File: src/rtl/tid_scheduler_if.sv
// tid_scheduler_if: requester/response bus of the TID scheduler.
//   master: requesters + response source (drive req_*, rsp_*; observe grants/status)
//   slave : the scheduler (drives req_ready, grant_tid, outstanding, pool flags, error)
interface tid_scheduler_if #(
  parameter int unsigned NUM_TID   = 16,
  parameter int unsigned TID_WIDTH = 4
);
  logic [1:0]           req_valid;
  logic [1:0]           req0_len;
  logic [1:0]           req1_len;
  logic [1:0]           req_ready;
  logic [TID_WIDTH-1:0] grant_tid;
  logic                 rsp_valid;
  logic [TID_WIDTH-1:0] rsp_tid;
  logic [TID_WIDTH:0]   outstanding;
  logic                 pool_full;
  logic                 pool_empty;
  logic                 err_unexp_rsp;

  modport master (
    output req_valid, req0_len, req1_len, rsp_valid, rsp_tid,
    input  req_ready, grant_tid, outstanding, pool_full, pool_empty, err_unexp_rsp
  );

  modport slave (
    input  req_valid, req0_len, req1_len, rsp_valid, rsp_tid,
    output req_ready, grant_tid, outstanding, pool_full, pool_empty, err_unexp_rsp
  );
endinterface

File: src/rtl/tid_scheduler.sv
// tid_scheduler: allocates transaction IDs from a pool to two requesters with
// round-robin arbitration and frees each TID after its expected response lines.
//   clk, rst : clock, asynchronous active-high reset
//   bus      : tid_scheduler_if.slave (requests, grants, responses, pool status)
module tid_scheduler #(
  parameter int unsigned NUM_TID   = 16,
  parameter int unsigned TID_WIDTH = 4
) (
  input  logic            clk,
  input  logic            rst,
  tid_scheduler_if.slave  bus
);

  localparam int unsigned OUT_W = TID_WIDTH + 1;
  localparam int unsigned CNT_W = 3;

  logic [NUM_TID-1:0]   busy;
  logic [CNT_W-1:0]     cnt [NUM_TID];
  logic [OUT_W-1:0]     outstanding_q;
  logic                 err_q;
  logic                 last_q;       // requester granted on the last transfer

  logic [TID_WIDTH-1:0] free_tid;
  logic [1:0]           ready;
  logic                 full;
  logic                 xfer;
  logic                 xfer_req;
  logic [1:0]           xfer_len;
  logic                 rsp_hit;
  logic                 rsp_final;
  logic                 rsp_miss;

  // Lowest-index free TID, from registered busy only
  always_comb begin
    free_tid = '0;
    for (int i = int'(NUM_TID) - 1; i >= 0; i--) begin
      if (!busy[i]) free_tid = TID_WIDTH'(i);
    end
  end

  assign full = (outstanding_q == OUT_W'(NUM_TID));

  // Round-robin arbitration; a tie goes to the requester not granted last
  always_comb begin
    ready = 2'b00;
    if (!rst && !full) begin
      case (bus.req_valid)
        2'b01:   ready = 2'b01;
        2'b10:   ready = 2'b10;
        2'b11:   ready = last_q ? 2'b01 : 2'b10;
        default: ready = 2'b00;
      endcase
    end
  end

  assign xfer     = |(bus.req_valid & ready);
  assign xfer_req = ready[1];
  assign xfer_len = xfer_req ? bus.req1_len : bus.req0_len;

  // A freshly granted TID is never busy, so a response and a grant never collide
  assign rsp_hit   = bus.rsp_valid && busy[bus.rsp_tid];
  assign rsp_final = rsp_hit && (cnt[bus.rsp_tid] == CNT_W'(1));
  assign rsp_miss  = bus.rsp_valid && !busy[bus.rsp_tid];

  // Per-TID state, occupancy count, sticky error and arbitration pointer
  always_ff @(posedge clk or posedge rst) begin
    if (rst) begin
      busy          <= '0;
      for (int i = 0; i < int'(NUM_TID); i++) cnt[i] <= '0;
      outstanding_q <= '0;
      err_q         <= 1'b0;
      last_q        <= 1'b1;
    end else begin
      if (rsp_hit) begin
        cnt[bus.rsp_tid] <= cnt[bus.rsp_tid] - CNT_W'(1);
        if (rsp_final) busy[bus.rsp_tid] <= 1'b0;
      end
      if (rsp_miss) err_q <= 1'b1;
      if (xfer) begin
        busy[free_tid] <= 1'b1;
        cnt[free_tid]  <= CNT_W'(xfer_len) + CNT_W'(1);
        last_q         <= xfer_req;
      end
      case ({xfer, rsp_final})
        2'b10:   outstanding_q <= outstanding_q + OUT_W'(1);
        2'b01:   outstanding_q <= outstanding_q - OUT_W'(1);
        default: outstanding_q <= outstanding_q;
      endcase
    end
  end

  assign bus.req_ready     = ready;
  assign bus.grant_tid     = free_tid;
  assign bus.outstanding   = outstanding_q;
  assign bus.pool_full     = full;
  assign bus.pool_empty    = (outstanding_q == '0);
  assign bus.err_unexp_rsp = err_q;

endmodule
File: src/flat_wrapper.sv
// flat-port wrapper written by rule: the top's interface ports become plain ports
module tid_scheduler_flat 
#(
  parameter int unsigned NUM_TID   = 16,
  parameter int unsigned TID_WIDTH = 4
)
  (clk, rst, bus_req_valid, bus_req0_len, bus_req1_len, bus_rsp_valid, bus_rsp_tid, bus_req_ready, bus_grant_tid, bus_outstanding, bus_pool_full, bus_pool_empty, bus_err_unexp_rsp);
  tid_scheduler_if #(.NUM_TID(NUM_TID), .TID_WIDTH(TID_WIDTH)) bus_i ();
  input  logic clk;
  input  logic rst;
  input wire logic [$bits(bus_i.req_valid)-1:0] bus_req_valid;
  input wire logic [$bits(bus_i.req0_len)-1:0] bus_req0_len;
  input wire logic [$bits(bus_i.req1_len)-1:0] bus_req1_len;
  input wire logic [$bits(bus_i.rsp_valid)-1:0] bus_rsp_valid;
  input wire logic [$bits(bus_i.rsp_tid)-1:0] bus_rsp_tid;
  output wire logic [$bits(bus_i.req_ready)-1:0] bus_req_ready;
  output wire logic [$bits(bus_i.grant_tid)-1:0] bus_grant_tid;
  output wire logic [$bits(bus_i.outstanding)-1:0] bus_outstanding;
  output wire logic [$bits(bus_i.pool_full)-1:0] bus_pool_full;
  output wire logic [$bits(bus_i.pool_empty)-1:0] bus_pool_empty;
  output wire logic [$bits(bus_i.err_unexp_rsp)-1:0] bus_err_unexp_rsp;
  assign bus_i.req_valid = bus_req_valid;
  assign bus_i.req0_len = bus_req0_len;
  assign bus_i.req1_len = bus_req1_len;
  assign bus_i.rsp_valid = bus_rsp_valid;
  assign bus_i.rsp_tid = bus_rsp_tid;
  assign bus_req_ready = bus_i.req_ready;
  assign bus_grant_tid = bus_i.grant_tid;
  assign bus_outstanding = bus_i.outstanding;
  assign bus_pool_full = bus_i.pool_full;
  assign bus_pool_empty = bus_i.pool_empty;
  assign bus_err_unexp_rsp = bus_i.err_unexp_rsp;
  tid_scheduler #(.NUM_TID(NUM_TID), .TID_WIDTH(TID_WIDTH)) u_core (.clk(clk), .rst(rst), .bus(bus_i));
endmodule
File: config.mk
export PLATFORM = ihp-sg13g2
export DESIGN_NAME = tid_scheduler_flat
export DESIGN_NICKNAME = d
export VERILOG_FILES = /design/src/rtl/tid_scheduler_if.sv /design/src/rtl/tid_scheduler.sv /design/src/flat_wrapper.sv
export SDC_FILE = /design/constraint.sdc
export NUM_CORES = 1
export LEC_CHECK = 0
export BUFFER_PORTS_ARGS = -buffer_cell sg13g2_buf_1
export CAP_MARGIN = 20
export CORE_AREA = 30 30 165 168
export CTS_CLUSTER_SIZE = 7
export DETAILED_ROUTE_END_ITERATION = 16
export DIE_AREA = 0 0 195 198
export PLACE_DENSITY = 0.77
export SLEW_MARGIN = 10
export SYNTH_ARGS = -nofsm -noshare
export SYNTH_HDL_FRONTEND = slang
export SYNTH_SLANG_ARGS = --single-unit
export TNS_END_PERCENT = 30
File: constraint.sdc
create_clock -name clk -period 1.5 [get_ports clk]
set_clock_uncertainty 0.1 [all_clocks]
set_input_delay 0.075 -clock clk [delete_from_list [all_inputs] [get_ports clk]]
set_output_delay 0.075 -clock clk [all_outputs]
set_load 0.02 [all_outputs]
==> results.md, run 1 <==
* N_taps at 0
* Max rail drop VDD at 15500 uV
* Initial antenna violation count at 0
* Tmin final at 1.58 ns
* Root buffer cell: buf_4
* Largest net degree at the start of global routing at 17
* Initial cell density of the core at 45.9%
* First-pass GRT wire length at 30.6 mm
* Kind of cell with the highest combined delay on the critical path: buffers and inverters
* Hold WC Path Type: input port to register
* Sequential share of the synthesized area at 41.5%
* Worst skew pair latency at 0.34 ns
* Setup crit start kind: register
* Worst path cell trace: buf_2 -> nand2_2 -> a21oi_2 -> buf_1 -> or2_1 -> a221oi_1 -> buf_2 -> o21ai_1 -> buf_4 -> mux2_1 -> a21o_1
* Cts bufs inserted at 17
* R2R depth at 11
* Status: complete, but fails checks
* Worst-Margin Slew at 0.239 ns
* Post-synthesis cell count at 502
* Via Count at 4589
* Worst-path clk slew at 0.04 ns
* Worst path slowest cell: dfrbpq_2
* Die Ht at 198 um
* Post-DRT Antenna Nets at 0
* Total Routing Usage GR at 6.88%
* DRC at 0
* Initial DRT Pass Iterations at 4
* Slew margin rel. at 90.5%
* Synth cell types at 37
* Max-fanout violation count at 1
* # clock sinks at 71
* WL Metal4 at 1.30 mm
* Final core utilization at 57.1%
* Commonest non-fill, non-tap cells in the layout: 128 x buf_1, 58 x dfrbpq_1, 45 x mux2_1, 40 x buf_2
* Worst path arrival time at 1.70 ns
* PnR worst setup slack at -0.0773 ns
* Leakage at 0.564 uW
* Synth Cell Area at 0.00839 mm^2
* Slew Limit Fails at 0
* TNS Setup at -0.812 ns
* CP Capture Type: register
* FF+latch count, synth at 71
* Final wirelength at 20.5 mm
* Pwr per Cell Area at 931 mW/mm^2
* Crit path largest cell delay at 0.22 ns
* Final #Nets at 687
* Die X at 195 um
* F_max at 0.634 GHz
* Critical path required time at 1.62 ns
* Failing checks: fanout limit, setup timing
* Max Cap Violations at 0
* CP bufs+invs at 4
* Avg Cell Area, Syn at 16.7 um^2
* I/O pins at 27
* Final Instance Count excl. Fillers at 681
* Via density per instance at 6.74
* Rows at 36
* Share of layout cells above drive strength 1 at 21.0%
* Final Hold Viols at 0
* Fin Hold WS at 0.0844 ns
* Area grow syn2layout at 24.5%
* TritonCTS clock tree: built
* Post-Place Cells at 619
* DIE AREA at 0.0386 mm^2
* Drt wl/cell at 30.2 um
* Metal3 WL post-DR at 9.23 mm
* Clock H-tree levels at 4
* Global placer's final weighted congestion at 0.540
* Hold Path Depth at 3
* Filler cells at 976
* Most common cell after layout, fill and taps aside: buf_1
* RSZ-0062 raised after global routing: yes
* Antenna Cells at 0
* Design area at 0.0104 mm^2
* Wl on Metal2 at 10.0 mm
* Max FO, Critical Path at 5
* Main flop type after synthesis: dfrbpq_1
* Dpl cell area at 0.00939 mm^2
* Post-Syn Nets at 515
* DRT iter0 DRCs at 262
* HPWL after DPL at 15.7 mm
* Total core area at 0.0183 mm^2
* CP Depth at 11
* Final Cycle Share at 105%
* Synth warnings at 1
* Critical path's most frequent cell: buf_2
* WS Path Type: register to register
* CTS max path bufs at 2
* GR Overflow Total at 0
* Final setup fails at 31
* Port Buf Inserts at 26
* Vias in the first global route at 4507
==> power by group <==
group,internal [uW],switching [uW]
clock,822,548
sequential,3730,444
combinational,2110,2070
total,6660,3070
==> cells by family (layout without fill, tap and decap cells) <==
kind of cell / after synthesis / count (layout) / synth area share [%]
and+or+nand+nor: 204 / 204 / 22.8
AOI/OAI and AO/OA: 81 / 81 / 9.90
buffers and inverters: 76 / 255 / 7.77
DFF: 71 / 71 / 41.5
muxes: 60 / 60 / 16.3
xor gates and xnor gates: 10 / 10 / 1.73
==> worst paths after layout <==
check / slack [ns] / end / from
worst min-delay path: 0.08 / u_core.bus.err_unexp_rsp / bus_rsp_tid[2]
min in group asynchronous: 0.22 / u_core.busy[5] / rst
max in group asynchronous: 0.84 / u_core.cnt[1] / rst
worst max-delay path: -0.08 / u_core.cnt[21] / u_core.busy[10]
worst min register to register: 0.18 / u_core.bus.err_unexp_rsp / u_core.bus.err_unexp_rsp
worst max register to register: -0.08 / u_core.cnt[21] / u_core.busy[10]
==> state kept, by name (all words and copies together), names as in the netlist <==
signal and count:
u_core.busy 16, u_core.bus.outstanding 5, u_core.bus.err_unexp_rsp 1, u_core.cnt 48, u_core.last_q 1
==> synth_stat cells (10+ instances only) <==
master	n	area, um^2
inv_1	26	142
a22oi_1	27	293
nor2_1	19	138
a21oi_1	12	109
nand2b_1	26	236
or2_1	16	145
nand2_1	40	290
o21ai_1	32	290
and2_1	12	109
dfrbpq_1	71	3480
buf_2	13	118
nand3_1	37	336
nand4_1	16	174
mux2_1	46	835
nor2b_1	10	90.7
mux4_1	14	533
buf_1	28	203
==> timing repair <==
action / 4_1_cts / 5_1_grt
hold buffers: 3 / 0
endpoints found under the setup margin: 39 / 73
resized for setup: 26 / 50
endpoints found under the hold margin: 2 / 0
pin swaps: 16 / 64
setup buffers: 13 / 21
==> metrics by stage <==
step | setup slack (ns) | total power, uW
finish | -0.0773 | 9720
global placement | -0.0729 | 7360
floorplan | -0.233 | 6220
global route | -0.178 | 10200
CTS | -0.0505 | 9160
detailed placement | -0.124 | 7520
==> layer usage <==
layer	GRT usage, %	share of wire [%]
Metal2	16.7	49
Metal3	11.3	45
Metal4	0.195	6.3
Metal5	0	0.12
==> area by class of cell <==
| cell class | count | area [um^2] | area share [%] |
|---|---|---|---|
| multi-input combinational | 355 | 4380 | 41.9 |
| sequential | 71 | 3500 | 33.5 |
| timing repair buffer | 203 | 1980 | 18.9 |
| clock buffer | 17 | 392 | 3.75 |
| inverter | 26 | 143 | 1.37 |
| clock inverter | 9 | 49.0 | 0.469 |
==> tightest hold or removal path, stage by stage <==
cell     delay, ns
buf_1         0.14
a22oi_1       0.14
a21o_1        0.13
No activity file was read; power rests on OpenSTA's default activity.
==> inputs of run 2 (changes only) <==
==> constraint.sdc (replaced) <==
create_clock -name clk -period 1.5 [get_ports clk]
set_clock_uncertainty 0.1 [all_clocks]
set_input_delay 0.3 -clock clk [delete_from_list [all_inputs] [get_ports clk]]
set_output_delay 0.3 -clock clk [all_outputs]
set_load 0.02 [all_outputs]
==> results.md, run 2 (same netlist as run 1, synthesis figures left out) <==
* Status: complete, but fails checks
* Failing checks: fanout limit, setup timing
* Die X at 195 um
* Die Ht at 198 um
* Setup crit start kind: register
* Most common cell after layout, fill and taps aside: buf_1
* GR Overflow Total at 0
* HPWL after DPL at 15.2 mm
* Port Buf Inserts at 26
* F_max at 0.542 GHz
* Design area at 0.0110 mm^2
* WS Path Type: register to output port
* DIE AREA at 0.0386 mm^2
* Area grow syn2layout at 31.6%
* Rows at 36
* R2R depth at 12
* Drt wl/cell at 29.1 um
* I/O pins at 27
* Dpl cell area at 0.00962 mm^2
* Hold Path Depth at 2
* PnR worst setup slack at -0.345 ns
* Total Routing Usage GR at 7.27%
* DRC at 0
* Final Cycle Share at 123%
* Worst hold endpoint: u_core.bus.err_unexp_rsp
* RSZ-0062 raised after global routing: yes
* Root buffer cell: buf_4
* RR Startpoint: u_core.busy[7]
* CTS max path bufs at 2
* Antenna Cells at 0
* Worst-path clk slew at 0.03 ns
* Crit path largest cell delay at 0.21 ns
* Final #Nets at 735
* N_taps at 0
* DRT iter0 DRCs at 371
* Worst-Margin Slew at 0.254 ns
* Final setup fails at 71
* Hold WC Path Type: input port to register
* Total core area at 0.0183 mm^2
* Slew margin rel. at 89.9%
* Largest register by flop count: u_core.cnt
* Initial antenna violation count at 0
* TritonCTS clock tree: built
* Slew Limit Fails at 0
* Largest net degree at the start of global routing at 17
* Cts bufs inserted at 17
* Critical path's most frequent cell: o21ai_1
* Initial DRT Pass Iterations at 4
* Global placer's final weighted congestion at 0.535
* Max rail drop VDD at 13800 uV
* Commonest non-fill, non-tap cells in the layout: 146 x buf_1, 61 x buf_2, 56 x dfrbpq_1, 46 x buf_8, 45 x mux2_1
* Via Count at 4840
* Max reg flops at 48
* Total Power at 10300 uW
* Clock H-tree levels at 4
* Final Hold Viols at 0
* RR Endpoint: u_core.cnt[8]
* Leakage at 0.552 uW
* Worst path slowest cell: dfrbpq_2
* Initial cell density of the core at 45.9%
* First-pass GRT wire length at 32.4 mm
* Worst path arrival time at 1.45 ns
* # clock sinks at 71
* R2R setup slack at -0.23 ns
* Final wirelength at 21.2 mm
* Post-DRT Antenna Nets at 0
* Worst path cell trace: and4_1 -> o21ai_1 -> buf_1 -> o21ai_1 -> buf_2 -> o21ai_1 -> and2_2 -> buf_8
* Max-fanout violation count at 1
* Max FO, Critical Path at 4
* Pwr per Cell Area at 937 mW/mm^2
* CP Capture Type: output port
* Vias in the first global route at 4765
* HP Start: bus_rsp_valid
* Max Cap Violations at 0
* Worst skew pair latency at 0.35 ns
* Via density per instance at 6.64
* Tmin final at 1.85 ns
* Post-cts hold buffer count at 0
* Critical path required time at 1.10 ns
* Share of layout cells above drive strength 1 at 25.2%
==> run 2: stage by stage <==
| stage | instances | hold slack, ns | util (%) | worst slack [ns] | setup TNS (ns) |
|---|---|---|---|---|---|
| after floorplan | 502 | 0.172 | - | -0.262 | -9.63 |
| after global placement | 639 | 0.172 | 52.6 | -0.397 | -20.46 |
| after detailed placement | 639 | 0.176 | 52.6 | -0.441 | -23.90 |
| after CTS | 715 | 0.0769 | 58.4 | -0.235 | -4.72 |
| after global routing | 729 | 0.0711 | 60.4 | -0.407 | -13.82 |
| final | 729 | 0.0907 | 60.4 | -0.345 | -7.96 |
==> run 2: metal layers <==
layer | vias up | wire (um) | track usage, %
Metal1 | 2299 | - | -
Metal2 | 2266 | 10300 | 18.1
Metal3 | 273 | 9240 | 11.5
Metal4 | 2 | 1660 | 0.275
Metal5 | - | 0 | 0
==> run 2: worst max-delay path by stage <==
stage	start	to	slack, ns
2_1_floorplan	u_core.bus.outstanding[0]	u_core.cnt[23]	-0.26
3_3_place_gp	bus_rsp_tid[0]	u_core.bus.outstanding[4]	-0.40
3_5_place_dp	bus_rsp_tid[0]	u_core.cnt[8]	-0.44
4_1_cts	u_core.busy[7]	bus_grant_tid[0]	-0.24
5_1_grt	u_core.busy[5]	bus_grant_tid[0]	-0.41
6_report	u_core.busy[5]	bus_grant_tid[0]	-0.35
==> run 2: area by class of cell <==
class / count / area [um^2]
Clock buffer: 17 / 392
Clock inverter: 9 / 49.0
Fill cell: 877 / 7250
Inverter: 26 / 149
Multi-Input combinational cell: 355 / 4390
Sequential cell: 71 / 3510
Timing Repair Buffer: 251 / 2550
==> run 2: report_power, final <==
group / internal [uW] / switching (uW)
registers: 3730 / 402
logic: 2540 / 2300
clock network: 823 / 549
total: 7090 / 3250
==> run 2: repair_timing <==
action                                  CTS  global route
pin swaps                                46            45
setup buffers                            52            23
gates cloned                              0             0
endpoints found under the setup margin   53            77
resized for setup                        68            53
==> run 2: critical path, delay by kind of cell, from the launching register on <==
kind,cells,cell delay [ns]
flip-flops,1,0.21
buffers and inverters,3,0.30
AND/OR/NAND/NOR,2,0.29
AO/OA/AOI/OAI,3,0.31
==> inputs of run 3 (changes only) <==
- RECOVER_POWER: unset -> 25
==> results.md, run 3 (same netlist as run 1, synthesis figures left out) <==
* Status: complete, but fails checks
* Failing checks: fanout limit, setup timing
* Worst skew pair latency at 0.35 ns
* Antenna Cells at 0
* Max rail drop VDD at 13800 uV
* Vias in the first global route at 4765
* Worst Setup EP: bus_grant_tid[0]
* WS Path Type: register to output port
* Hold WC Path Type: input port to register
* Die Ht at 198 um
* Setup crit start kind: register
* Initial cell density of the core at 45.9%
* # clock sinks at 71
* I/O pins at 27
* Pwr per Cell Area at 941 mW/mm^2
* Max FO, Critical Path at 4
* Total Power at 10300 uW
* Commonest non-fill, non-tap cells in the layout: 149 x buf_1, 61 x buf_2, 56 x dfrbpq_1, 45 x mux2_1, 43 x buf_8
* Drt wl/cell at 29.1 um
* Max reg flops at 48
* HPWL after DPL at 15.2 mm
* Initial antenna violation count at 0
* Rows at 36
* CP Capture Type: output port
* Worst-path clk slew at 0.03 ns
* RR Endpoint: u_core.cnt[8]
* TritonCTS clock tree: built
* Port Buf Inserts at 26
* Final Cycle Share at 123%
* DIE AREA at 0.0386 mm^2
* Clock H-tree levels at 4
* Area grow syn2layout at 31.0%
* First-pass GRT wire length at 32.4 mm
* Critical Path Start: u_core.busy[5]
* HP Start: bus_rsp_valid
* Cts bufs inserted at 17
* Total Routing Usage GR at 7.27%
* R2R setup slack at -0.22 ns
* Worst-Margin Slew at 0.255 ns
* Share of layout cells above drive strength 1 at 24.7%
* Initial DRT Pass Iterations at 4
* Total core area at 0.0183 mm^2
* GR Overflow Total at 0
* RR Startpoint: u_core.busy[7]
* CTS max path bufs at 2
* Largest register by flop count: u_core.cnt
* Global placer's final weighted congestion at 0.535
* Final wirelength at 21.2 mm
* Post-DRT Antenna Nets at 0
* Leakage at 0.553 uW
* Dpl cell area at 0.00962 mm^2
* Via density per instance at 6.61
* Via Count at 4819
* DP Worst Slack at -0.441 ns
* F_max at 0.541 GHz
* Fin Hold WS at 0.0950 ns
* Post-cts hold buffer count at 0
* Tmin final at 1.85 ns
* Root buffer cell: buf_4
* Final Hold Viols at 0
* Critical path required time at 1.10 ns
* PnR worst setup slack at -0.350 ns
* DRT iter0 DRCs at 402
* Design area at 0.0110 mm^2
* Most common cell after layout, fill and taps aside: buf_1
* Max Cap Violations at 0
* Final setup fails at 71
* Max-fanout violation count at 1
* Slew margin rel. at 89.8%
* DRC at 0
* Die X at 195 um
* N_taps at 0
* R2R depth at 12
* RSZ-0062 raised after global routing: yes
* Largest net degree at the start of global routing at 17
* Slew Limit Fails at 0
* Final #Nets at 735
* Worst path arrival time at 1.45 ns
* Filler cells at 884
==> run 3: changes by cell type in the layout (fill, tap and decap cells not counted) <==
| cell | previous run | this run |
|---|---|---|
| inv_2 | 4 | 3 |
| buf_8 | 46 | 43 |
| buf_1 | 146 | 149 |
| inv_1 | 31 | 32 |
==> run 3: final cells by class <==
class / count / area (um^2) / area share (%)
multi-input combinational: 355 / 4390 / 40.0
sequential: 71 / 3510 / 31.9
timing repair buffer: 251 / 2510 / 22.8
clock buffer: 17 / 392 / 3.57
inverter: 26 / 147 / 1.34
clock inverter: 9 / 49.0 / 0.446
==> run 3: how the worst min path moves through the flow <==
stage	depth (start not counted)	end	slack, ns
6_report	2	u_core.bus.err_unexp_rsp	0.1
3_3_place_gp	1	u_core.bus.err_unexp_rsp	0.17
5_1_grt	2	u_core.bus.err_unexp_rsp	0.07
2_1_floorplan	2	u_core.cnt[7]	0.17
3_5_place_dp	1	u_core.bus.err_unexp_rsp	0.18
4_1_cts	2	u_core.bus.err_unexp_rsp	0.08
==> run 3: per-layer routing <==
layer,GRT usage [%],wire (um)
Metal2,18.1,10300
Metal3,11.5,9250
Metal4,0.275,1640
Metal5,0,0
==> run 3: per-stage QoR <==
step	cells	util (%)	TNS (ns)
floorplan	502	-	-9.63
global placement	639	52.6	-20.46
detailed placement	639	52.6	-23.90
CTS	715	58.4	-4.72
global route	729	60.1	-13.82
finish	729	60.1	-8.07
==> run 3: worst max-delay path, cell delays in order (launching register included) <==
cell	delay, ns
dfrbpq_2	0.21
and4_1	0.16
o21ai_1	0.09
buf_1	0.10
o21ai_1	0.14
buf_2	0.12
o21ai_1	0.08
and2_2	0.12
buf_8	0.08
==> run 3: what timing repair did <==
item	CTS	global route
setup endpoints to repair	53	77
setup buffers	52	23
pin swaps	46	45
resized for setup	68	53
==> run 3: power breakdown <==
group	total (uW)	internal, uW	switching, uW
clock network	1370	823	549
logic	4840	2530	2300
registers	4140	3730	407
total	10300	7090	3260
